## src/rtl/alu_pkg.sv

```systemverilog
// Shared types and helpers for the pipelined ALU adder-subtractor.
// Latency: none (types and functions only).
// Backpressure: not applicable.
package alu_pkg;

   localparam int ALU_WIDTH_DEFAULT = 16;

   typedef struct packed {
      logic cout;
      logic ovf;
      logic zero;
      logic neg;
   } flags_t;

   // Signed saturation bound: min when sign is set, max otherwise (width <= 64).
   function automatic logic [63:0] sat_value(input logic sign, input int width);
      logic [63:0] msb_only;
      msb_only = 64'd1 << (width - 1);
      return sign ? msb_only : (msb_only - 64'd1);
   endfunction

endpackage

```

## src/rtl/alu_add_segment.sv

```systemverilog
// SEG-bit ripple-carry slice of the pipelined adder.
// Latency: combinational.
// Backpressure: none; the enclosing pipeline stage decides when to register.
module alu_add_segment #(
   parameter int SEG = 8
) (
   input  logic [SEG-1:0] a,
   input  logic [SEG-1:0] b,
   input  logic           ci,
   output logic [SEG-1:0] s,
   output logic           co
);

   assign {co, s} = {1'b0, a} + {1'b0, b} + {{SEG{1'b0}}, ci};

endmodule

```

## src/rtl/alu_addsub_pipe.sv

```systemverilog
// Pipelined add/sub with cout/ovf/zero/neg flags; ALU_ADDSUB_SAT_EN adds a per-beat sat input.
// Latency: STAGES cycles from accept to out_valid; one beat per cycle.
// Backpressure: valid/ready with bubble collapse; output holds while out_valid && !out_ready.
module alu_addsub_pipe
   import alu_pkg::*;
#(
   parameter int WIDTH  = ALU_WIDTH_DEFAULT,
   parameter int STAGES = 2
) (
   input  logic             clk,
   input  logic             rst,
   input  logic             in_valid,
   output logic             in_ready,
   input  logic [WIDTH-1:0] a,
   input  logic [WIDTH-1:0] b,
   input  logic             sub,
   input  logic             cin,
`ifdef ALU_ADDSUB_SAT_EN
   input  logic             sat,
`endif
   output logic             out_valid,
   input  logic             out_ready,
   output logic [WIDTH-1:0] sum,
   output logic             cout,
   output logic             ovf,
   output logic             zero,
   output logic             neg
);

   localparam int SEG  = WIDTH / STAGES;
   localparam int LAST = STAGES - 1;

   // Index k of *_in is what stage k consumes; *_q is what stage k holds.
   logic [STAGES-1:0][WIDTH-1:0] a_in, b_in, s_in, s_d;
   logic [STAGES-1:0][WIDTH-1:0] a_q, b_q, s_q;
   logic [STAGES-1:0]            c_in, c_d, c_q, v_in, v_q, adv;
`ifdef ALU_ADDSUB_SAT_EN
   logic [STAGES-1:0]            sat_in, sat_q;
   logic [63:0]                  sat_full;
`endif

   flags_t           flags_d, flags_q;
   logic [WIDTH-1:0] res_d;
   logic             a_msb, b_msb;

   assign a_in[0] = a;
   assign b_in[0] = sub ? ~b : b;
   assign s_in[0] = '0;
   assign c_in[0] = sub ? ~cin : cin;
   assign v_in[0] = in_valid;
`ifdef ALU_ADDSUB_SAT_EN
   assign sat_in[0] = sat;
`endif

   for (genvar k = 0; k < STAGES; k++) begin : g_stage
      localparam logic [WIDTH-1:0] SEG_MASK = WIDTH'({SEG{1'b1}}) << (k * SEG);
      logic [SEG-1:0] seg_s;

      if (k > 0) begin : g_link
         assign a_in[k] = a_q[k-1];
         assign b_in[k] = b_q[k-1];
         assign s_in[k] = s_q[k-1];
         assign c_in[k] = c_q[k-1];
         assign v_in[k] = v_q[k-1];
`ifdef ALU_ADDSUB_SAT_EN
         assign sat_in[k] = sat_q[k-1];
`endif
      end

      if (k == LAST) begin : g_adv_last
         assign adv[k] = !v_q[k] || out_ready;
      end else begin : g_adv_mid
         assign adv[k] = !v_q[k] || adv[k+1];
      end

      alu_add_segment #(.SEG(SEG)) u_seg (
         .a  (a_in[k][k*SEG +: SEG]),
         .b  (b_in[k][k*SEG +: SEG]),
         .ci (c_in[k]),
         .s  (seg_s),
         .co (c_d[k])
      );

      assign s_d[k] = (s_in[k] & ~SEG_MASK) | (WIDTH'(seg_s) << (k * SEG));

      always_ff @(posedge clk) begin
         if (rst) begin
            v_q[k] <= 1'b0;
            a_q[k] <= '0;
            b_q[k] <= '0;
            s_q[k] <= '0;
            c_q[k] <= 1'b0;
`ifdef ALU_ADDSUB_SAT_EN
            sat_q[k] <= 1'b0;
`endif
         end else if (adv[k]) begin
            v_q[k] <= v_in[k];
            // Payload only moves with a real beat so bubbles leave outputs untouched.
            if (v_in[k]) begin
               a_q[k] <= a_in[k];
               b_q[k] <= b_in[k];
               s_q[k] <= (k == LAST) ? res_d : s_d[k];
               c_q[k] <= c_d[k];
`ifdef ALU_ADDSUB_SAT_EN
               sat_q[k] <= sat_in[k];
`endif
            end
         end
      end
   end

   assign a_msb = a_in[LAST][WIDTH-1];
   assign b_msb = b_in[LAST][WIDTH-1];
`ifdef ALU_ADDSUB_SAT_EN
   assign sat_full = sat_value(a_msb, WIDTH);
`endif

   always_comb begin
      res_d        = s_d[LAST];
      flags_d.cout = c_d[LAST];
      flags_d.ovf  = (a_msb == b_msb) && (s_d[LAST][WIDTH-1] != a_msb);
`ifdef ALU_ADDSUB_SAT_EN
      if (sat_in[LAST] && flags_d.ovf) begin
         res_d = sat_full[WIDTH-1:0];
      end
`endif
      flags_d.zero = ~|res_d;
      flags_d.neg  = res_d[WIDTH-1];
   end

   always_ff @(posedge clk) begin
      if (rst) begin
         flags_q <= '0;
      end else if (adv[LAST] && v_in[LAST]) begin
         flags_q <= flags_d;
      end
   end

   assign in_ready  = adv[0];
   assign out_valid = v_q[LAST];
   assign sum       = s_q[LAST];
   assign cout      = flags_q.cout;
   assign ovf       = flags_q.ovf;
   assign zero      = flags_q.zero;
   assign neg       = flags_q.neg;

   // Last-stage operand copies are never consumed; keep them out of lint noise.
   logic unused_ok;
`ifdef ALU_ADDSUB_SAT_EN
   assign unused_ok = ^{a_q[LAST], b_q[LAST], c_q[LAST], sat_q[LAST], sat_full};
`else
   assign unused_ok = ^{a_q[LAST], b_q[LAST], c_q[LAST]};
`endif

endmodule

```

## config.mk

```make
export PLATFORM = asap7
export DESIGN_NAME = alu_addsub_pipe
export DESIGN_NICKNAME = d
export VERILOG_FILES = /design/src/rtl/alu_pkg.sv /design/src/rtl/alu_add_segment.sv /design/src/rtl/alu_addsub_pipe.sv
export SDC_FILE = /design/constraint.sdc
export NUM_CORES = 1
export LEC_CHECK = 0
export BUFFER_PORTS_ARGS = -buffer_cell BUFx4_ASAP7_75t_R
export CORE_MARGIN = 1.5
export CORE_UTILIZATION = 55
export CORNER = WC
export DETAILED_ROUTE_END_ITERATION = 12
export HOLD_SLACK_MARGIN = 5.0
export MAX_ROUTING_LAYER = M5
export PLACE_DENSITY_LB_ADDON = 0.25
export SETUP_SLACK_MARGIN = 15.0
export SLEW_MARGIN = 25
export SYNTH_ARGS = -nofsm -noshare
export SYNTH_HDL_FRONTEND = slang
export SYNTH_SLANG_ARGS = --single-unit
```

## constraint.sdc

```tcl
# times in ps, capacitances in fF
create_clock -name clk -period 1140 [get_ports clk]
set_input_delay 114 -clock clk [delete_from_list [all_inputs] [get_ports clk]]
set_output_delay 114 -clock clk [all_outputs]
set_load 5 [all_outputs]
```

## asap7_excerpts/config.mk

```make
# Excerpt of asap7/config.mk
# The design's config.mk overrides what is set with ?=.
export DONT_USE_CELLS          = *x1p*_ASAP7* *xp*_ASAP7*
export DONT_USE_CELLS          += SDF* ICG*
export IO_PLACER_H             ?= M4
export IO_PLACER_V             ?= M5
export PLACE_DENSITY ?= 0.60
export MIN_ROUTING_LAYER       ?= M2
export MIN_CLK_ROUTING_LAYER   ?= M4
export MAX_ROUTING_LAYER       ?= M7
```

## asap7_excerpts/tech.lef

```lef
# Excerpt of asap7/lef/asap7_tech_1x_201209.lef
LAYER M1
  TYPE ROUTING ;
  DIRECTION VERTICAL ;
  PITCH 0.036 ;
  WIDTH 0.018 ;
END M1
LAYER M2
  TYPE ROUTING ;
  DIRECTION HORIZONTAL ;
  WIDTH 0.018 ;
  PITCH 0.045 0.036 ;
END M2
LAYER M3
  TYPE ROUTING ;
  DIRECTION VERTICAL ;
  PITCH 0.036 ;
  WIDTH 0.018 ;
END M3
LAYER M4
  TYPE ROUTING ;
  DIRECTION HORIZONTAL ;
  PITCH 0.048 ;
  WIDTH 0.024 ;
END M4
LAYER M5
  TYPE ROUTING ;
  DIRECTION VERTICAL ;
  PITCH 0.048 ;
  WIDTH 0.024 ;
END M5
LAYER M6
  TYPE ROUTING ;
  DIRECTION HORIZONTAL ;
  PITCH 0.064 ;
  WIDTH 0.032 ;
END M6
LAYER M7
  TYPE ROUTING ;
  DIRECTION VERTICAL ;
  PITCH 0.064 ;
  WIDTH 0.032 ;
  TYPE ROUTING ;
  DIRECTION VERTICAL ;
END M7
# Excerpt of asap7/lef/asap7sc7p5t_28_R_1x_220121a.lef
SITE asap7sc7p5t
  CLASS CORE ;
  SIZE 0.054 BY 0.270 ;
END asap7sc7p5t
```

## asap7_excerpts/setRC.tcl

```tcl
# Excerpt of asap7/setRC.tcl
# Resistance in kohm and capacitance in fF, per um of wire. Final timing uses extracted values instead.
set_layer_rc -layer M2 -resistance 4.62311E-02 -capacitance 1.84542E-01
set_layer_rc -layer M3 -resistance 3.63251E-02 -capacitance 1.53955E-01
set_layer_rc -layer M4 -resistance 2.03083E-02 -capacitance 1.89434E-01
set_layer_rc -layer M5 -resistance 1.93005E-02 -capacitance 1.71593E-01
set_layer_rc -layer M6 -resistance 1.18619E-02 -capacitance 1.76146E-01
set_layer_rc -layer M7 -resistance 1.25311E-02 -capacitance 1.47030E-01
set_wire_rc -signal -resistance 3.23151E-02 -capacitance 1.73323E-01
set_wire_rc -clock -resistance 5.13971E-02 -capacitance 1.44549E-01
```

## asap7_excerpts/cells.lib

```liberty
/* Excerpt of the cell library that the flow read, with its values unchanged. Cells: for some kinds
   of gate, the type with the most total area after synthesis of the first run. It also covers part
   of the worst setup path after synthesis of the first run. Some of that path's arcs have their
   delay table, with only the index points near the path's slews and loads. Where several tables fit
   an arc's edges, the slowest sets its delay; tables that set no delay on this path are left out.
   Units and nominal conditions, the same in each file, are given once. Everything else is left out.
   */
/* asap7/lib/NLDM/asap7sc7p5t_AO_RVT_SS_nldm_211120.lib.gz */
library (asap7sc7p5t_AO_RVT_SS_nldm_211120) {
  delay_model : table_lookup;
  capacitive_load_unit (1,ff);
  leakage_power_unit : "1pW";
  time_unit : "1ps";
  voltage_unit : "1V";
  input_threshold_pct_fall : 50;
  input_threshold_pct_rise : 50;
  nom_temperature : 100;
  nom_voltage : 0.63;
  output_threshold_pct_fall : 50;
  output_threshold_pct_rise : 50;
  slew_lower_threshold_pct_fall : 10;
  slew_lower_threshold_pct_rise : 10;
  slew_upper_threshold_pct_fall : 90;
  slew_upper_threshold_pct_rise : 90;
  operating_conditions (PVT_0P63V_100C) {
    process : 1;
    temperature : 100;
    voltage : 0.63;
  }
  lu_table_template (delay_template_7x7_x1) {
    variable_1 : input_net_transition;
    variable_2 : total_output_net_capacitance;
  }
  cell (AO21x1_ASAP7_75t_R) {
    area : 0.08748;
    pin (Y) {
      direction : output;
      function : "(A1 * A2) + (B)";
      timing () {
        related_pin : "A1";
        timing_sense : positive_unate;
        timing_type : combinational;
        cell_fall (delay_template_7x7_x1) {
          index_1 ("10, 20");
          index_2 ("0.72, 1.44");
          values ( \
            "31.0481, 35.7188", \
            "33.9511, 38.566" \
          );
        }
      }
    }
    pin (A1) {
      direction : input;
      capacitance : 0.514506;
    }
    pin (A2) {
      direction : input;
      capacitance : 0.528252;
    }
    pin (B) {
      direction : input;
      capacitance : 0.529141;
    }
  }
}
/* asap7/lib/NLDM/asap7sc7p5t_INVBUF_RVT_SS_nldm_220122.lib.gz */
library (asap7sc7p5t_INVBUF_RVT_SS_nldm_211120) {
  lu_table_template (delay_template_7x7_x1) {
    variable_1 : input_net_transition;
    variable_2 : total_output_net_capacitance;
  }
  cell (BUFx2_ASAP7_75t_R) {
    area : 0.0729;
    leakage_power () {
      value : 1885.9;
    }
    pin (Y) {
      direction : output;
      function : "A";
    }
    pin (A) {
      direction : input;
      capacitance : 0.5065;
    }
  }
  cell (BUFx6f_ASAP7_75t_R) {
    area : 0.1458;
    pin (Y) {
      direction : output;
      function : "A";
      timing () {
        related_pin : "A";
        timing_sense : positive_unate;
        timing_type : combinational;
        cell_fall (delay_template_7x7_x1) {
          index_1 ("5, 10, 20");
          index_2 ("5.76, 11.52");
          values ( \
            "26.8166, 32.4494", \
            "28.6431, 34.2268", \
            "32.1925, 37.8381" \
          );
        }
      }
    }
    pin (A) {
      direction : input;
      capacitance : 1.11924;
    }
  }
  cell (INVx1_ASAP7_75t_R) {
    area : 0.04374;
    pin (Y) {
      direction : output;
      function : "!A";
      timing () {
        related_pin : "A";
        timing_sense : negative_unate;
        timing_type : combinational;
        cell_fall (delay_template_7x7_x1) {
          index_1 ("80, 160");
          index_2 ("0.72, 1.44");
          values ( \
            "24.2246, 32.2549", \
            "32.7812, 43.8698" \
          );
        }
      }
    }
    pin (A) {
      direction : input;
      capacitance : 0.578766;
    }
  }
}
/* asap7/lib/NLDM/asap7sc7p5t_OA_RVT_SS_nldm_211120.lib.gz */
library (asap7sc7p5t_OA_RVT_SS_nldm_211120) {
  lu_table_template (delay_template_7x7_x1) {
    variable_1 : input_net_transition;
    variable_2 : total_output_net_capacitance;
  }
  cell (OA211x2_ASAP7_75t_R) {
    area : 0.11664;
    leakage_power () {
      value : 2244.72;
    }
    pin (Y) {
      direction : output;
      function : "(A1 * B * C) + (A2 * B * C)";
      timing () {
        related_pin : "A2";
        timing_sense : positive_unate;
        timing_type : combinational;
        cell_rise (delay_template_7x7_x1) {
          index_1 ("20, 40");
          index_2 ("1.44, 2.88, 5.76");
          values ( \
            "41.541, 48.0157, 58.9054", \
            "47.8231, 54.2805, 65.1626" \
          );
        }
      }
    }
    pin (A1) {
      direction : input;
      capacitance : 0.452518;
    }
    pin (A2) {
      direction : input;
      capacitance : 0.481403;
    }
    pin (B) {
      direction : input;
      capacitance : 0.364942;
    }
    pin (C) {
      direction : input;
      capacitance : 0.375156;
    }
  }
}
/* asap7/lib/NLDM/asap7sc7p5t_SEQ_RVT_SS_nldm_220123.lib */
library (asap7sc7p5t_SEQ_RVT_SS_nldm_220123) {
  cell (DFFHQNx1_ASAP7_75t_R) {
    area : 0.2916;
    leakage_power () {
      value : 3148.24;
    }
    pin (QN) {
      direction : output;
      function : "IQN";
    }
    pin (CLK) {
      direction : input;
      capacitance : 0.446638;
    }
    pin (D) {
      direction : input;
      capacitance : 0.524726;
    }
    ff (IQN,IQNN) {
      clocked_on : "CLK";
      next_state : "!D";
    }
  }
}
/* asap7/lib/NLDM/asap7sc7p5t_SIMPLE_RVT_SS_nldm_211120.lib.gz */
library (asap7sc7p5t_SIMPLE_RVT_SS_nldm_211120) {
  lu_table_template (delay_template_7x7_x1) {
    variable_1 : input_net_transition;
    variable_2 : total_output_net_capacitance;
  }
  cell (FAx1_ASAP7_75t_R) {
    area : 0.20412;
    pin (CON) {
      direction : output;
      function : "(!A * !B) + (!A * !CI) + (!B * !CI)";
      timing () {
        related_pin : "B";
        timing_sense : negative_unate;
        timing_type : combinational;
        when : "(!A * CI)";
        cell_rise (delay_template_7x7_x1) {
          index_1 ("20, 40, 80, 160, 320");
          index_2 ("0.72, 1.44, 2.88");
          values ( \
            "35.271, 44.8425, 63.7825", \
            "41.2688, 50.8346, 69.5097", \
            "52.4796, 63.4268, 82.0602", \
            "67.3411, 81.8956, 105.732", \
            "86.9037, 106.052, 137.015" \
          );
        }
      }
    }
    pin (SN) {
      direction : output;
      function : "(A * B * !CI) + (A * !B * CI) + (!A * B * CI) + (!A * !B * !CI)";
    }
    pin (A) {
      direction : input;
      capacitance : 1.68142;
    }
    pin (B) {
      direction : input;
      capacitance : 1.83977;
    }
    pin (CI) {
      direction : input;
      capacitance : 1.3961;
    }
  }
  cell (NAND2x1_ASAP7_75t_R) {
    area : 0.08748;
    pin (Y) {
      direction : output;
      function : "(!A) + (!B)";
      timing () {
        related_pin : "A";
        timing_sense : negative_unate;
        timing_type : combinational;
        cell_rise (delay_template_7x7_x1) {
          index_1 ("10, 20");
          index_2 ("0.72, 1.44");
          values ( \
            "16.7544, 21.5823", \
            "20.3222, 25.1208" \
          );
        }
      }
    }
    pin (A) {
      direction : input;
      capacitance : 0.924899;
    }
    pin (B) {
      direction : input;
      capacitance : 0.924444;
    }
  }
  cell (XOR2x2_ASAP7_75t_R) {
    area : 0.16038;
    pin (Y) {
      direction : output;
      function : "(A * !B) + (!A * B)";
      timing () {
        related_pin : "A";
        timing_sense : positive_unate;
        timing_type : combinational;
        when : "!B";
        cell_fall (delay_template_7x7_x1) {
          index_1 ("40, 80, 160");
          index_2 ("1.44, 2.88");
          values ( \
            "50.4115, 55.9178", \
            "61.8452, 67.5368", \
            "77.5574, 83.5765" \
          );
        }
      }
    }
    pin (A) {
      direction : input;
      capacitance : 0.847255;
    }
    pin (B) {
      direction : input;
      capacitance : 0.901156;
    }
  }
}
```

* Yosys cells after proc, flatten, opt, wreduce, memory -nomap -nowiden
Index checks and enable logic that the tools add are counted.
** Operators by class
- Add/subtract/negate cells :: 4
- Bitwise logic cells :: 3
- Equality and inequality tests :: 2
- Reductions and logical operators :: 10
- Muxes and demuxes :: 2
** Operators by type and width (number)
- $add 8x8->9 :: 2
- $add 9x1->9 :: 2
- $mux 16 :: 1
- $not 16->16 :: 1
- $or 8x16->16 :: 1
- $reduce_or 16->1 :: 1
- $reduce_and 2->1 :: 2
- $logic_not 1->1 :: 3
- $logic_and 1x1->1 :: 2
- $logic_or 1x1->1 :: 2
- $eq 1x1->1 :: 1
- $mux 1 :: 1
- $ne 1x1->1 :: 1
- $not 1->1 :: 1
** Storage, ports and cells
- Flip-flop bits (word level) :: 63
- Logic and storage cells :: 32

* Depth between registers and ports, before layout
Gate-level depths: netlist of the first run.
- Depth after elaboration :: 5
- Depth in mapped cells :: 13

* Hierarchy
A second synthesis of the first run with hierarchy kept.
** Second synthesis, totals
- Cell total of the unflattened synthesis :: 362
- Area, all modules :: 45.329 um2
** Modules (own cells, without submodules)
- alu_addsub_pipe :: times used 1, cells an instance 270, seq. area each 13.414 um2, area an instance 34.132 um2
- alu_add_segment :: times used 2, cells an instance 46, seq. area each 0.000 um2, area an instance 5.599 um2

* Worst setup path before layout of the first run
No wires, ideal clock.
- Path type :: input -> register
- Start point :: in sub
- End point :: reg s_q (netlist bit s_in[23])
- Arrival time :: 667.1 ps
- Buffers on the path :: 3
- Slack :: 445.3 ps
- Setup time :: 27.6 ps
- Stages :: 13
- Cell sequence :: BUFx6f -> BUFx2 -> XOR2x2 -> FAx1 -> FAx1 -> FAx1 -> INVx1 -> MAJx2 -> AO21x1 -> NAND2x1 -> XNOR2x1 -> OA211x2 -> BUFx2
** Between the ends
- Word-level cells in the longest chain between the ends :: 3
** Ends and longest elaborated chain
- start, declared :: RTL line alu_addsub_pipe.sv:16 : input logic sub,
- $mux 16 :: RTL line alu_addsub_pipe.sv:47 : assign b_in[0] = sub ? ~b : b;
- $add 8x8->9 :: RTL line alu_add_segment.sv:14 : assign {co, s} = {1'b0, a} + {1'b0, b} + {{SEG{1'b0}}, ci};
- $add 9x1->9 * :: RTL line alu_add_segment.sv:14
- end signal, assigned by index :: RTL line alu_addsub_pipe.sv:102 : s_q[k] <= (k == LAST) ? res_d : s_d[k];
- end, declared :: RTL line alu_addsub_pipe.sv:35 : logic [STAGES-1:0][WIDTH-1:0] a_q, b_q, s_q;
Mark *: on every way between the ends. The rest lies on a longest branch, timed or not.
A chain may end at the register's enable or synchronous reset.

* Final worst setup path of the first run
Same ends and word-level chain as after synthesis.

* Cells and area after synthesis of the first run, for the excerpt's cell types
** Cells by type
- DFFHQNx1 :: number 46, total area 13.414 um2
- OA211x2 :: number 45, total area 5.249 um2
- BUFx2 :: number 51, total area 3.718 um2
- NAND2x1 :: number 39, total area 3.412 um2
- XOR2x2 :: number 19, total area 3.047 um2
- INVx1 :: number 39, total area 1.706 um2
- AO21x1 :: number 12, total area 1.050 um2
- FAx1 :: number 5, total area 1.021 um2
- BUFx6f :: number 2, total area 0.292 um2
- types not in the excerpt (29) :: number 83, total area 10.848 um2
- total :: number 341, total area 43.755 um2

* Worst setup path after synthesis of the first run, arc by arc
No wires, ideal clock.
** Start of the path
- Path type :: input -> register
- Arrival at the input port :: 114.0 ps
** Arc by arc
- BUFx6f :: pins A -> Y, transitions fall -> fall, slew at the input 0.0 ps, output load 8.63 fF, cell delay 27.8 ps
- BUFx2 :: pins A -> Y, transitions fall -> fall, slew at the input 21.7 ps, output load 8.53 fF, cell delay 53.1 ps
- XOR2x2 :: pins A -> Y, transitions fall -> fall, slew at the input 48.8 ps, output load 1.84 fF, cell delay 54.5 ps
- FAx1 :: pins B -> CON, transitions fall -> rise, slew at the input 21.2 ps, output load 1.39 fF, cell delay 44.6 ps
- FAx1 :: pins CI -> CON, transitions rise -> fall, slew at the input 71.7 ps, output load 3.89 fF, cell delay 71.1 ps
- FAx1 :: pins B -> CON, transitions fall -> rise, slew at the input 96.0 ps, output load 1.44 fF, cell delay 67.1 ps
- INVx1 :: pins A -> Y, transitions rise -> fall, slew at the input 87.8 ps, output load 1.05 fF, cell delay 28.8 ps
- MAJx2 :: pins B -> Y, transitions fall -> fall, slew at the input 30.9 ps, output load 1.54 fF, cell delay 51.1 ps
- AO21x1 :: pins A1 -> Y, transitions fall -> fall, slew at the input 19.6 ps, output load 0.89 fF, cell delay 34.9 ps
- NAND2x1 :: pins A -> Y, transitions fall -> rise, slew at the input 16.9 ps, output load 1.40 fF, cell delay 23.7 ps
- XNOR2x1 :: pins B -> Y, transitions rise -> rise, slew at the input 31.0 ps, output load 0.48 fF, cell delay 33.3 ps
- OA211x2 :: pins A2 -> Y, transitions rise -> rise, slew at the input 21.3 ps, output load 0.51 fF, cell delay 37.7 ps
- BUFx2 :: pins A -> Y, transitions rise -> rise, slew at the input 16.8 ps, output load 0.52 fF, cell delay 25.4 ps
** End of the path
- Arrival time :: 667.1 ps
- Required time :: 1112.4 ps
- Slack :: 445.3 ps

==> results.md, run 1 <==
- The number of nets in the final layout is 396.
- In this run the remaining antenna-violating nets after routing total 0.
- For this design the ratio of total power to cell area is 2030 nW/um2.
- The start of the worst register-to-register path is b_in[24]$_SDFFE_PP0P_.
- Entering global routing, the biggest net connects 43 pins.
- The data arrival time at the worst-slack endpoint is 645 ps.
- The detailed-routed wire length on M3 is 273 um.
- The post-cts repair resize count is 0.
- For this design the top-level I/O count stands at 60.
- In the final routing, the length of wire on M2 measures 315 um.
- The global-route usage over all layers is 0.0764.
- After technology mapping, the gate count stands at ~340.
- The final route contains 2,598 vias.
- In this run the register-to-register setup slack is 572 ps.
- The layout filler cell count is 416.
- At the pin with the least slew margin, the transition time is 172 ps.
- Clock tree synthesis inserted a total of 5 buffers.
- For the worst-skew pair, the clock arrives at the later sink with an insertion delay of 83 ps.
- By area the synthesized netlist is led by DFFHQNx1 (31%), OA211x2 (12%), BUFx2 (8.5%), NAND2x1 (7.8%), XOR2x2 (7.0%).
- The start point of the worst min-delay path is rst.
- In the final timing run, aggregate negative setup slack is 0 ps.
- The worst setup path is of the primary input to flip-flop kind.
- The most frequent cell on the critical path is FAx1.
- In this run the horizontal extent of the chip is 11.9 um.
- For this run, the top clock speed supported by timing is 1700 MHz.
- The longest clock path from root to sink contains 2 buffers.
- The worst min-delay path category is primary input to flip-flop.
- The flow ran to the end, and the final reports show no timing, DRC or antenna violations.
- The first global-routing pass estimated 1090 um of wire.
- The uppermost metal layer occupied by signal nets is M5.
- Counting instances, the worst hold path has a depth of 2.
- Clock skew on the completed layout was measured at 8.73 ps.
- The total leakage power is 555 nW.
- The sequential cells in the finished layout cover a total of ~13 um2.
- Summed over all nets, wire length on M4 after detailed routing comes to 46 um.
- IR analysis of the VDD net gives a maximum drop of roughly 0.00053 V.
- The placeable core region is 76.5 um2.
- The detailed-route wire length is 665 um.
- The slowest stage of the critical path belongs to the cell FAx1.
- For the worst setup path, the data required time is 1197 ps.
- The number of DRC markers after the initial detailed-route iteration is 80.
- The number of max-slew violations in the final report is 0.
- Setup repair after global routing left no endpoint under its margin.
- Of the post-synthesis cell area, the dominant cell type holds 0.307.
- The first detailed-routing pass ran for 4 iterations.
- Setup violations remaining at the end of the flow were counted as 0.
- Measured against its own limit, the worst slew margin works out to 0.462.
- The number of unique standard cell types used by synthesis is 38.
- The cell taking the most area after synthesis is DFFHQNx1.
- The most numerous cell in the Yosys netlist is BUFx2.
- Global routing finished with a remaining overflow of 0.
- The count of input and output buffers is 59.
- Walking the worst path, the cells encountered are BUFx4 -> XOR2x2 -> FAx1 -> FAx1 -> FAx1 -> INVx1 -> MAJx2 -> AO21x1 -> NAND2x1 -> XNOR2x1 -> OA211x2.
- The share of flip-flops with an asynchronous set or reset after synthesis is 0.
- The H-tree depth reported by CTS is 2.
- The clock slew seen by the registers of the worst setup and hold paths is 58 ps.
- The initial standard-cell utilization of the core is 0.572.
- The number of global-route vias before repair is 2,444.
- The endpoint of the most critical register-to-register path is zero$_SDFFE_PP0P_.
- The number of diodes added for antenna fixing is 0.
- The sum of buffers and inverters on the critical path is 2.
- The peak fanout along the critical path is 20.
- The number of hold-repair buffers added at the cts stage is 0.
- For this run, the slowest stage of the critical path takes 73 ps.
- The worst setup slack after placement is 462 ps.
- The floorplan step set the die height to 11.9 um.
- The die covers between 100 and 150 um2.
- The average instance in the mapped netlist occupies 0.128 um2.
- The element type at the critical path start is a primary input.
- The commonest cells after synthesis are BUFx2 (51), DFFHQNx1 (46), OA211x2 (45).
- TritonCTS built the clock tree.
- The number of hold violations in the final report is 0.
- The worst setup path is captured at a flip-flop.
- The number of rows created at floorplan is 32.
- The kind of cell with the highest combined delay along the critical path is adder cells.
- The end point of the most critical hold path is v_in[1]$_SDFFE_PP0P_.
- The worst-case setup margin in the final layout is roughly 550 ps.
- The DRC violations left is 0.
- The post-synthesis to final-layout area growth is 10.2%.
- The HPWL after detailed placement is around 530 um.
- The count of state elements after synthesis is 46.
- The clock period minus worst slack is 588 ps.
- The final critical-path share of the clock period is 0.516.
- Dividing the detail-routed wire length by the instance count gives approximately 1.6 um.
- The clock net sink count is 46.
- The post-CTS setup repair buffer count is 0.
- The total of warnings raised by yosys is 1.
- The number of nets in the synthesized netlist is 384.
- In the synthesized netlist the dominant register cell turns out to be DFFHQNx1.
- The logic depth of the worst register-to-register path is 10.
- The total area of multi-input combinational cells is 24.2 um2.
- In the routed layout, each cell is associated on average with a via count of 6.22.
- The number of max-cap violations is 0.
- At the end of routability-driven placement, the weighted congestion stood at roughly 0.56.
- The post-synthesis instance area is 43.8 um2.
- Of the cells placed in the final design, the portion with a size suffix greater than 1 is 0.514.
- The buffer type at the clock tree root is BUFx2.
- The share of the Yosys chip area taken by registers is 0.307.
[layout make-up]
| type | instances | share of cell area |
|---|---|---|
| Clock buffer | 8 | 0.0157 |
| Multi-Input combinational cell | 198 | 0.501 |
| Inverter | 40 | 0.0369 |
| Tap cell | 64 | 0.0387 |
| Timing Repair Buffer | 62 | 0.129 |
| Sequential cell | 46 | 0.278 |
[cells by family (layout without fill, tap and decap cells)]
kind of cell / after synthesis / in the layout / synth area share
XOR/XNOR: 40 / 40 / 0.148
flip-flops: 46 / 46 / 0.307
buffers and inverters: 97 / 110 / 0.141
AND/OR/NAND/NOR: 65 / 65 / 0.136
adder cells (fa/ha/maj): 14 / 14 / 0.0503
AO/OA/AOI/OAI: 79 / 79 / 0.219
[sequential cells by signal (all words and copies together) (netlist names), 8 cells and up]
| name | cells |
|---|---|
| a_in | 8 |
| s_in | 8 |
| b_in | 8 |
| sum | 16 |
[worst max-delay path by stage]
stage          startpoint               endpoint  slack [ps]  depth (start not counted)
6_report              sub  s_in[23]$_SDFFE_PP0P_         552                         11
5_1_grt               sub  s_in[23]$_SDFFE_PP0P_         535                         11
4_1_cts               sub  s_in[23]$_SDFFE_PP0P_         551                         11
3_5_place_dp          sub  s_in[23]$_SDFFE_PP0P_         462                         11
3_3_place_gp          sub  s_in[23]$_SDFFE_PP0P_         468                         11
2_1_floorplan         sub  s_in[23]$_SDFFE_PP0P_         445                         13
[metrics by stage]
stage | util | std cells | hold WS [ps] | power (mW) | cell area, um2
2_1_floorplan | - | 341 | 90.8 | 0.0753 | 43.8
3_3_place_gp | 0.620 | 410 | 96.0 | 0.0794 | 47.5
3_5_place_dp | 0.620 | 410 | 95.3 | 0.0797 | 47.5
4_1_cts | 0.630 | 418 | 48.8 | 0.0983 | 48.2
5_1_grt | 0.630 | 418 | 45.4 | 0.101 | 48.2
6_report | 0.630 | 418 | 51.1 | 0.0977 | 48.2
[placed cells by master (no fill, tap or decap), types with 2 or more instances in the layout]
| master | synthesis | final |
|---|---|---|
| OAI21x1 | 2 | 2 |
| XNOR2x2 | 17 | 17 |
| OA211x2 | 45 | 45 |
| OA21x2 | 2 | 2 |
| MAJx2 | 9 | 9 |
| AOI211x1 | 2 | 2 |
| AO221x1 | 3 | 3 |
| XNOR2x1 | 4 | 4 |
| BUFx4 | 0 | 59 |
| FAx1 | 5 | 5 |
| OA22x2 | 3 | 3 |
| OR3x1 | 3 | 3 |
| XOR2x2 | 19 | 19 |
| NAND2x1 | 39 | 39 |
| AND2x2 | 5 | 5 |
| NOR2x1 | 3 | 3 |
| AND4x1 | 2 | 2 |
| DFFHQNx1 | 46 | 46 |
| INVx1 | 39 | 39 |
| AOI21x1 | 3 | 3 |
| OR4x1 | 2 | 2 |
| AO21x1 | 12 | 12 |
| OAI22x1 | 2 | 2 |
| OR2x2 | 6 | 6 |
| BUFx2 | 51 | 9 |
[worst reg2reg max path: cells and delay by family, from the launching register on]
family / cells / stage delay, ps
buffers and inverters: 3 / 69
adder cells (fa/ha/maj): 2 / 144
AO/OA/AOI/OAI: 1 / 19
flip-flops: 1 / 84
AND/OR/NAND/NOR: 4 / 231
[power by group]
part           leakage [nW]  internal, mW  switching, mW
Clock                  11.8       0.00830         0.0114
Combinational           414        0.0187         0.0146
Sequential              129        0.0413        0.00287
[routing by layer]
layer / track usage / vias to the layer above
M1: - / 1105
M2: 0.149 / 1364
M3: 0.100 / 99
M4: 0.0201 / 30
M5: 0.0196 / 0
M6: - / 0
M7: - / -
(Power assumes the default switching activity.)
==> run 2, diff against run 1 <==
clock period = 600 ps   (was 1140 ps; I/O delays follow)
==> results.md, run 2 (synthesis results as in run 1) <==
- The number of top-level pins is 60 (unchanged).
- The buffer type at the clock tree root is BUFx2.
- The pin count of the biggest net entering global routing is 43 (unchanged).
- The sum of buffers and inverters on the critical path is 3 (+1).
- The ratio of total power to cell area is 3890 nW/um2 (+92%).
- The clock tree buffer depth came to 2 (unchanged).
- The clock slew seen by the registers of the worst setup and hold paths came to 64 ps (+6 ps).
- The post-place instance area is 47.7 um2 (+0.40%).
- The peak fanout along the critical path came to 2 (-90%).
- The share of final-layout standard cells stronger than drive strength 1 is 0.518 (+0.00408).
- The clock latency on the worst-skew pair is 83 ps (about the same).
- The setup TNS after final layout is 0 ps (unchanged).
- The pin slew with the least headroom to its limit came to 179 ps (+6.51 ps).
- The routability-driven placement congestion ratio was 0.577 (+3.7%).
- The required arrival time at the worst endpoint came to 660 ps (-538 ps).
- The routed length per instance was 1.62 um (+1.7%).
- From synthesis to final layout, the design area changed by 11.0%.
- The count of placed standard cells including taps came to 412 (+0.49%).
- Leaving out fill and tap cells, the most frequent cells in the layout are BUFx4 (59), DFFHQNx1 (46), OA211x2 (45), INVx1 (39), NAND2x1 (39).
- The placeable core region came to 76.5 um2 (unchanged).
- The relative max-transition margin was 0.442 (-0.0204).
- The clock net sink count was 46 (unchanged).
- The global-route usage over all layers is 0.0791 (+0.00275).
- The x dimension of the die was 11.9 um (unchanged).
- The post-route cell area is 48.6 um2 (+0.73%).
- The number of max-cap violations came to 0 (unchanged).
- The total via count after detailed routing is 2,665 (+2.6%).
- The H-tree depth reported by CTS was 2 (unchanged).
- The number of diodes added for antenna fixing came to 0 (unchanged).
- The setup clock skew after layout was 8.81 ps (+0.0833 ps).
- After layout, the minimum clock period comes to 559 ps.
- The data arrival time at the worst-slack endpoint was 618 ps (-27 ps).
- The final global-route overflow total is 0 (unchanged).
- The global routing M3 resource utilization is 0.107 (+0.00703).
- The highest cell delay on the worst timing path is 91 ps (+18 ps).
- The final critical-path share of the clock period is 0.931.
- The DRC violations left is 0 (unchanged).
- The tightest hold margin is 16.6 ps (-34.6 ps).
- The total leakage power is 561 nW (+1.2%).
- The slowest stage of the critical path is the FAx1 cell.
- The count of input and output buffers is 59 (unchanged).
- The utilization after layout came to 0.635 (+0.00457).
- The element type at the critical path start is a flip-flop.
- The number of hold violations in the final report is 0 (unchanged).
- The commonest non-fill, non-tap cell in the layout is BUFx4.
- The count of endpoints failing setup in the final report is 0 (unchanged).
- The achievable frequency is 1790 MHz.
- Among cell families on the critical path, the largest total delay comes from simple AND/OR/NAND/NOR gates.
- The detailed-route wire length is 681 um (+2.4%).
- The wire length of the first global-routing pass is 1140 um (+4.6%).
- The mean number of vias per cell was 6.33 (+1.8%).
- The initial standard-cell utilization of the core is 0.572 (unchanged).
- The M4 capacity usage during global routing is 0.0196 (-0.000576).
- The type of destination of the critical path is a flip-flop.
- TritonCTS built the clock tree.
- The layout filler cell count is 418 (+0.48%).
- The remaining number of nets flagged by the antenna check after routing is 0 (unchanged).
- Setup repair after global routing left no endpoint under its margin.
- The worst min-delay path category is primary input to flip-flop.
- The height of the die came to 11.9 um (unchanged).
- The number of global-route vias before repair is 2,557 (+4.6%).
- The number of max-slew violations in the final report is 0 (unchanged).
- The worst-case vdd ir drop is 0.00125 V (+130%).
- The most utilized layer in the global route result is M2.
- The first-pass iteration count of the detailed router is 4 (unchanged).
- The die footprint is 142 um2 (unchanged).
- The flow ran to the end, and the final reports show no timing, DRC or antenna violations.
- The number of DRC markers after the initial detailed-route iteration is 76 (-5.0%).
- The number of nets in the final layout is 399 (+0.76%).
- The number of buffers created by CTS is 5 (unchanged).
- The placed wire-length estimate after detailed placement was 550 um (+4.0%).
- The number of rows created at floorplan is 32 (unchanged).
- The signal on the critical path passes through INVx1 -> FAx1 -> INVx1 -> FAx1 -> AND4x1 -> AND5x1 -> AND4x1 -> INVx1 -> OR4x1 -> OAI21x1.
- The M2 track demand over resource in global routing is 0.151 (+0.00233).
- The final cell count without fillers is 421 (+0.72%).
- In this design, the critical path's most frequently occurring cell is INVx1.
- The worst setup path is of the flip-flop to flip-flop kind.
- The flip-flop count of the largest register after layout was 16 (unchanged).
run 2: worst min-delay path: cells and delay by family:
kind                   cells  cell delay (ps)
AO/OA/AOI/OAI              1               14
buffers and inverters      2               56
run 2: routing by layer:
metal / wire length, um / share of wire
M3: 285 / 0.42
M5: 30 / 0.044
M2: 310 / 0.46
M6: 0 / 0
M7: 0 / 0
M4: 54 / 0.079
run 2: final timing paths:
kind,startpoint,end,slack [ps],cells past startpoint
worst max-delay path,b_in[24]$_SDFFE_PP0P_,zero$_SDFFE_PP0P_,41,10
worst min-delay path,rst,v_in[1]$_SDFFE_PP0P_,17,3
worst max register to register,b_in[24]$_SDFFE_PP0P_,zero$_SDFFE_PP0P_,41,10
worst min register to register,zero$_SDFFE_PP0P_,zero$_SDFFE_PP0P_,97,2
run 2: final cells by class:
| cell class | instances | area [um2] | share of cell area |
|---|---|---|---|
| Multi-Input combinational cell | 198 | 24.2 | 0.498 |
| Sequential cell | 46 | 13.4 | 0.276 |
| Timing Repair Buffer | 65 | 6.50 | 0.134 |
| Tap cell | 64 | 1.87 | 0.0384 |
| Inverter | 40 | 1.78 | 0.0366 |
| Clock buffer | 7 | 0.773 | 0.0159 |
| Clock inverter | 1 | 0.0729 | 0.00150 |
run 2: report_power, final:
group | total (mW) | leakage [nW] | internal (mW) | switching [mW]
Combinational | 0.0643 | 418 | 0.0359 | 0.0280
Clock | 0.0406 | 14.3 | 0.0183 | 0.0223
Sequential | 0.0842 | 129 | 0.0786 | 0.00551
run 2: stage by stage:
| step | setup WS, ps | total power [mW] |
|---|---|---|
| 6_report | 41.4 | 0.189 |
| 4_1_cts | 43.0 | 0.190 |
| 5_1_grt | 27.4 | 0.195 |
| 3_5_place_dp | 44.0 | 0.152 |
| 2_1_floorplan | 20.6 | 0.143 |
| 3_3_place_gp | 46.6 | 0.151 |
run 2: timing repair:
item                                    CTS  global route
hold buffers                              1             0
endpoints found under the hold margin     1             0
endpoints found under the setup margin    0             0
resized for setup                         0             0
setup buffers                             0             0
==> run 3, diff against run 2 <==
CTS_BUF_LIST = BUFx16f_ASAP7_75t_R   (was unset)
==> results.md, run 3 (synthesis results as in run 1) <==
- The height of the die came to 11.9 um (unchanged).
- The worst-case setup margin in the final layout was 50.6 ps (+9.17 ps).
- The pin slew with the least headroom to its limit is 179 ps (+0.0184 ps).
- The post-route total power is 0.223 mW (+18%).
- The tightest hold margin is 33.6 ps (+17.0 ps).
- The count of input and output buffers is 59 (unchanged).
- The die footprint is 142 um2 (unchanged).
- The peak fanout along the critical path was 2 (unchanged).
- The final critical-path share of the clock period is 0.916 (-0.0153).
- The setup clock skew after layout is 3.75 ps (-5.06 ps).
- The H-tree depth reported by CTS was 2 (unchanged).
- The type of destination of the critical path is a flip-flop.
- The number of global-route vias before repair was 2,585 (+1.1%).
- The worst-case vdd ir drop came to 0.00172 V (+37%).
- The first-pass iteration count of the detailed router came to 3 (-1).
- The type of the worst setup path is flip-flop to flip-flop.
- The number of top-level pins is 60 (unchanged).
- The share of total power in sequential cells is 0.383 (-0.062).
- The number of hold violations in the final report is 0 (unchanged).
- The number of DRC markers after the initial detailed-route iteration was 79 (+3.9%).
- The global-route usage over all layers is 0.0799 (+0.000786).
- The relative max-transition margin came to 0.442 (about the same).
- The placeable core region is 76.5 um2 (unchanged).
- The achievable frequency is 1820 MHz (+1.7%).
- The share of total power in the clock network is 0.328 (+0.113).
- The initial standard-cell utilization of the core is 0.572 (unchanged).
- The clock period minus worst slack came to 549 ps (-9.17 ps).
- The post-cts repair resize count is 0 (unchanged).
- The placed wire-length estimate after detailed placement is 550 um (unchanged).
- The mean number of vias per cell came to 6.35 (+0.35%).
- The number of diodes added for antenna fixing is 0 (unchanged).
- The clock tree from TritonCTS is built.
- The run finished with clean final reports.
- The flip-flop count of the largest register after layout is 16 (unchanged).
- The total internal power is 0.162 mW (+22%).
- The DRC violations left came to 0 (unchanged).
- The setup TNS after final layout came to 0 ps (unchanged).
- The remaining number of nets flagged by the antenna check after routing is 0 (unchanged).
- The cell type of the slowest stage on the worst timing path is FAx1.
- The x dimension of the die is 11.9 um (unchanged).
- The count of endpoints failing setup in the final report is 0 (unchanged).
- The number of max-cap violations came to 0 (unchanged).
- The post-CTS setup repair buffer count is 0 (unchanged).
- The portion of total power attributed to combinational logic is 0.289 (-0.051).
- The routed length per instance is 1.63 um (+0.97%).
- The buffer type at the clock tree root is BUFx16f.
- The total leakage power is 584 nW (+4.0%).
- The count of placed standard cells including taps was 412 (unchanged).
- The post-synthesis to final-layout area growth is 13.0%.
- The clock latency on the worst-skew pair was 56 ps (-27 ps).
- The final cell count without fillers is 420 (-0.24%).
- The element type at the critical path start is a flip-flop.
- The wire length of the first global-routing pass was 1150 um (+0.61%).
- The post-place instance area is 47.7 um2 (unchanged).
- The library cells used most frequently in the layout, excluding fill and tap cells, are BUFx4 (59), DFFHQNx1 (46), OA211x2 (45), INVx1 (39), NAND2x1 (39).
- The required arrival time at the worst endpoint was 634 ps (-26 ps).
- The number of max-slew violations in the final report was 0 (unchanged).
- The commonest non-fill, non-tap cell in the layout is BUFx4.
- The share of final-layout standard cells stronger than drive strength 1 came to 0.517 (-0.00135).
- The final global-route overflow total is 0 (unchanged).
- The utilization after layout is 0.646 (+0.0114).
- The highest cell delay on the worst timing path came to 92 ps (about the same).
- The number of nets in the final layout is 398 (-0.25%).
- The detailed-route wire length was 686 um (+0.73%).
- In this run the worst hold path is classified as primary input to flip-flop.
- The clock net sink count was 46 (unchanged).
- Traced cell by cell, the critical path runs through INVx1 -> FAx1 -> INVx1 -> FAx1 -> AND4x1 -> AND5x1 -> AND4x1 -> INVx1 -> OR4x1 -> OAI21x1.
- The total via count after detailed routing was 2,668 (+0.11%).
- The clock slew seen by the registers of the worst setup and hold paths came to 16 ps (-48 ps).
- The number of buffers created by CTS was 5 (unchanged).
- The routability-driven placement congestion ratio is 0.577 (unchanged).
- The post-route cell area came to 49.5 um2 (+1.8%).
- The net switching share of the total power is 0.272 (-0.0234).
- The worst setup slack after placement was 44.0 ps (unchanged).
- The pin count of the biggest net entering global routing is 43 (unchanged).
- The number of hold-repair buffers added at the cts stage is 0 (-1).
- The number of rows created at floorplan is 32 (unchanged).
- Setup repair after global routing left no endpoint under its margin.
- The clock tree buffer depth is 2 (unchanged).
- The power spent charging and discharging nets is 0.0605 mW (+8.5%).
- The most frequent cell on the critical path is INVx1.
- The data arrival time at the worst-slack endpoint was 583 ps (-35 ps).
- The ratio of total power to cell area is 4500 nW/um2 (+16%).
## run 3: changes by cell type in the layout (fill, tap and decap cells not counted)
cell	before	now
INVx2	0	2
BUFx10	2	0
BUFx16f	0	5
BUFx2	10	4
## run 3: final timing paths
kind | slack, ps | from | endpoint | cells after the start
worst min-delay path | 34 | rst | v_in[1]$_SDFFE_PP0P_ | 2
worst max-delay path | 51 | b_in[24]$_SDFFE_PP0P_ | zero$_SDFFE_PP0P_ | 10
worst max register to register | 51 | b_in[24]$_SDFFE_PP0P_ | zero$_SDFFE_PP0P_ | 10
worst min register to register | 99 | zero$_SDFFE_PP0P_ | zero$_SDFFE_PP0P_ | 2
## run 3: worst max-delay path: cells and delay by family (launching register included)
| kind | cells | cell delay (ps) |
|---|---|---|
| fa+ha+maj | 2 | 139 |
| flops | 1 | 72 |
| simple gates | 4 | 229 |
| buf+inv | 3 | 68 |
| compound gates | 1 | 19 |
## run 3: power by group through the flow
stage | clock, mW | sequential [mW] | combinational [mW]
2_1_floorplan | 0 | 0.0863 | 0.0568
3_3_place_gp | 0 | 0.0870 | 0.0638
3_5_place_dp | 0 | 0.0871 | 0.0644
4_1_cts | 0.0733 | 0.0854 | 0.0646
5_1_grt | 0.0757 | 0.0858 | 0.0672
6_report | 0.0731 | 0.0854 | 0.0643
## run 3: layout make-up
class | instances | area, um2
sequential | 46 | 13.4
timing repair buffer | 64 | 6.43
clock buffer | 5 | 1.60
tap | 64 | 1.87
clock inverter | 3 | 0.190
fill | 420 | 27.1
inverter | 40 | 1.78
multi-input combinational | 198 | 24.2
## run 3: layer usage
metal | global-route usage | up-vias | routed length, um
M7 | - | - | 0
M6 | - | 0 | 0
M5 | 0.0196 | 0 | 30
M4 | 0.0216 | 27 | 58
M3 | 0.110 | 135 | 292
M2 | 0.150 | 1397 | 305
M1 | - | 1109 | -
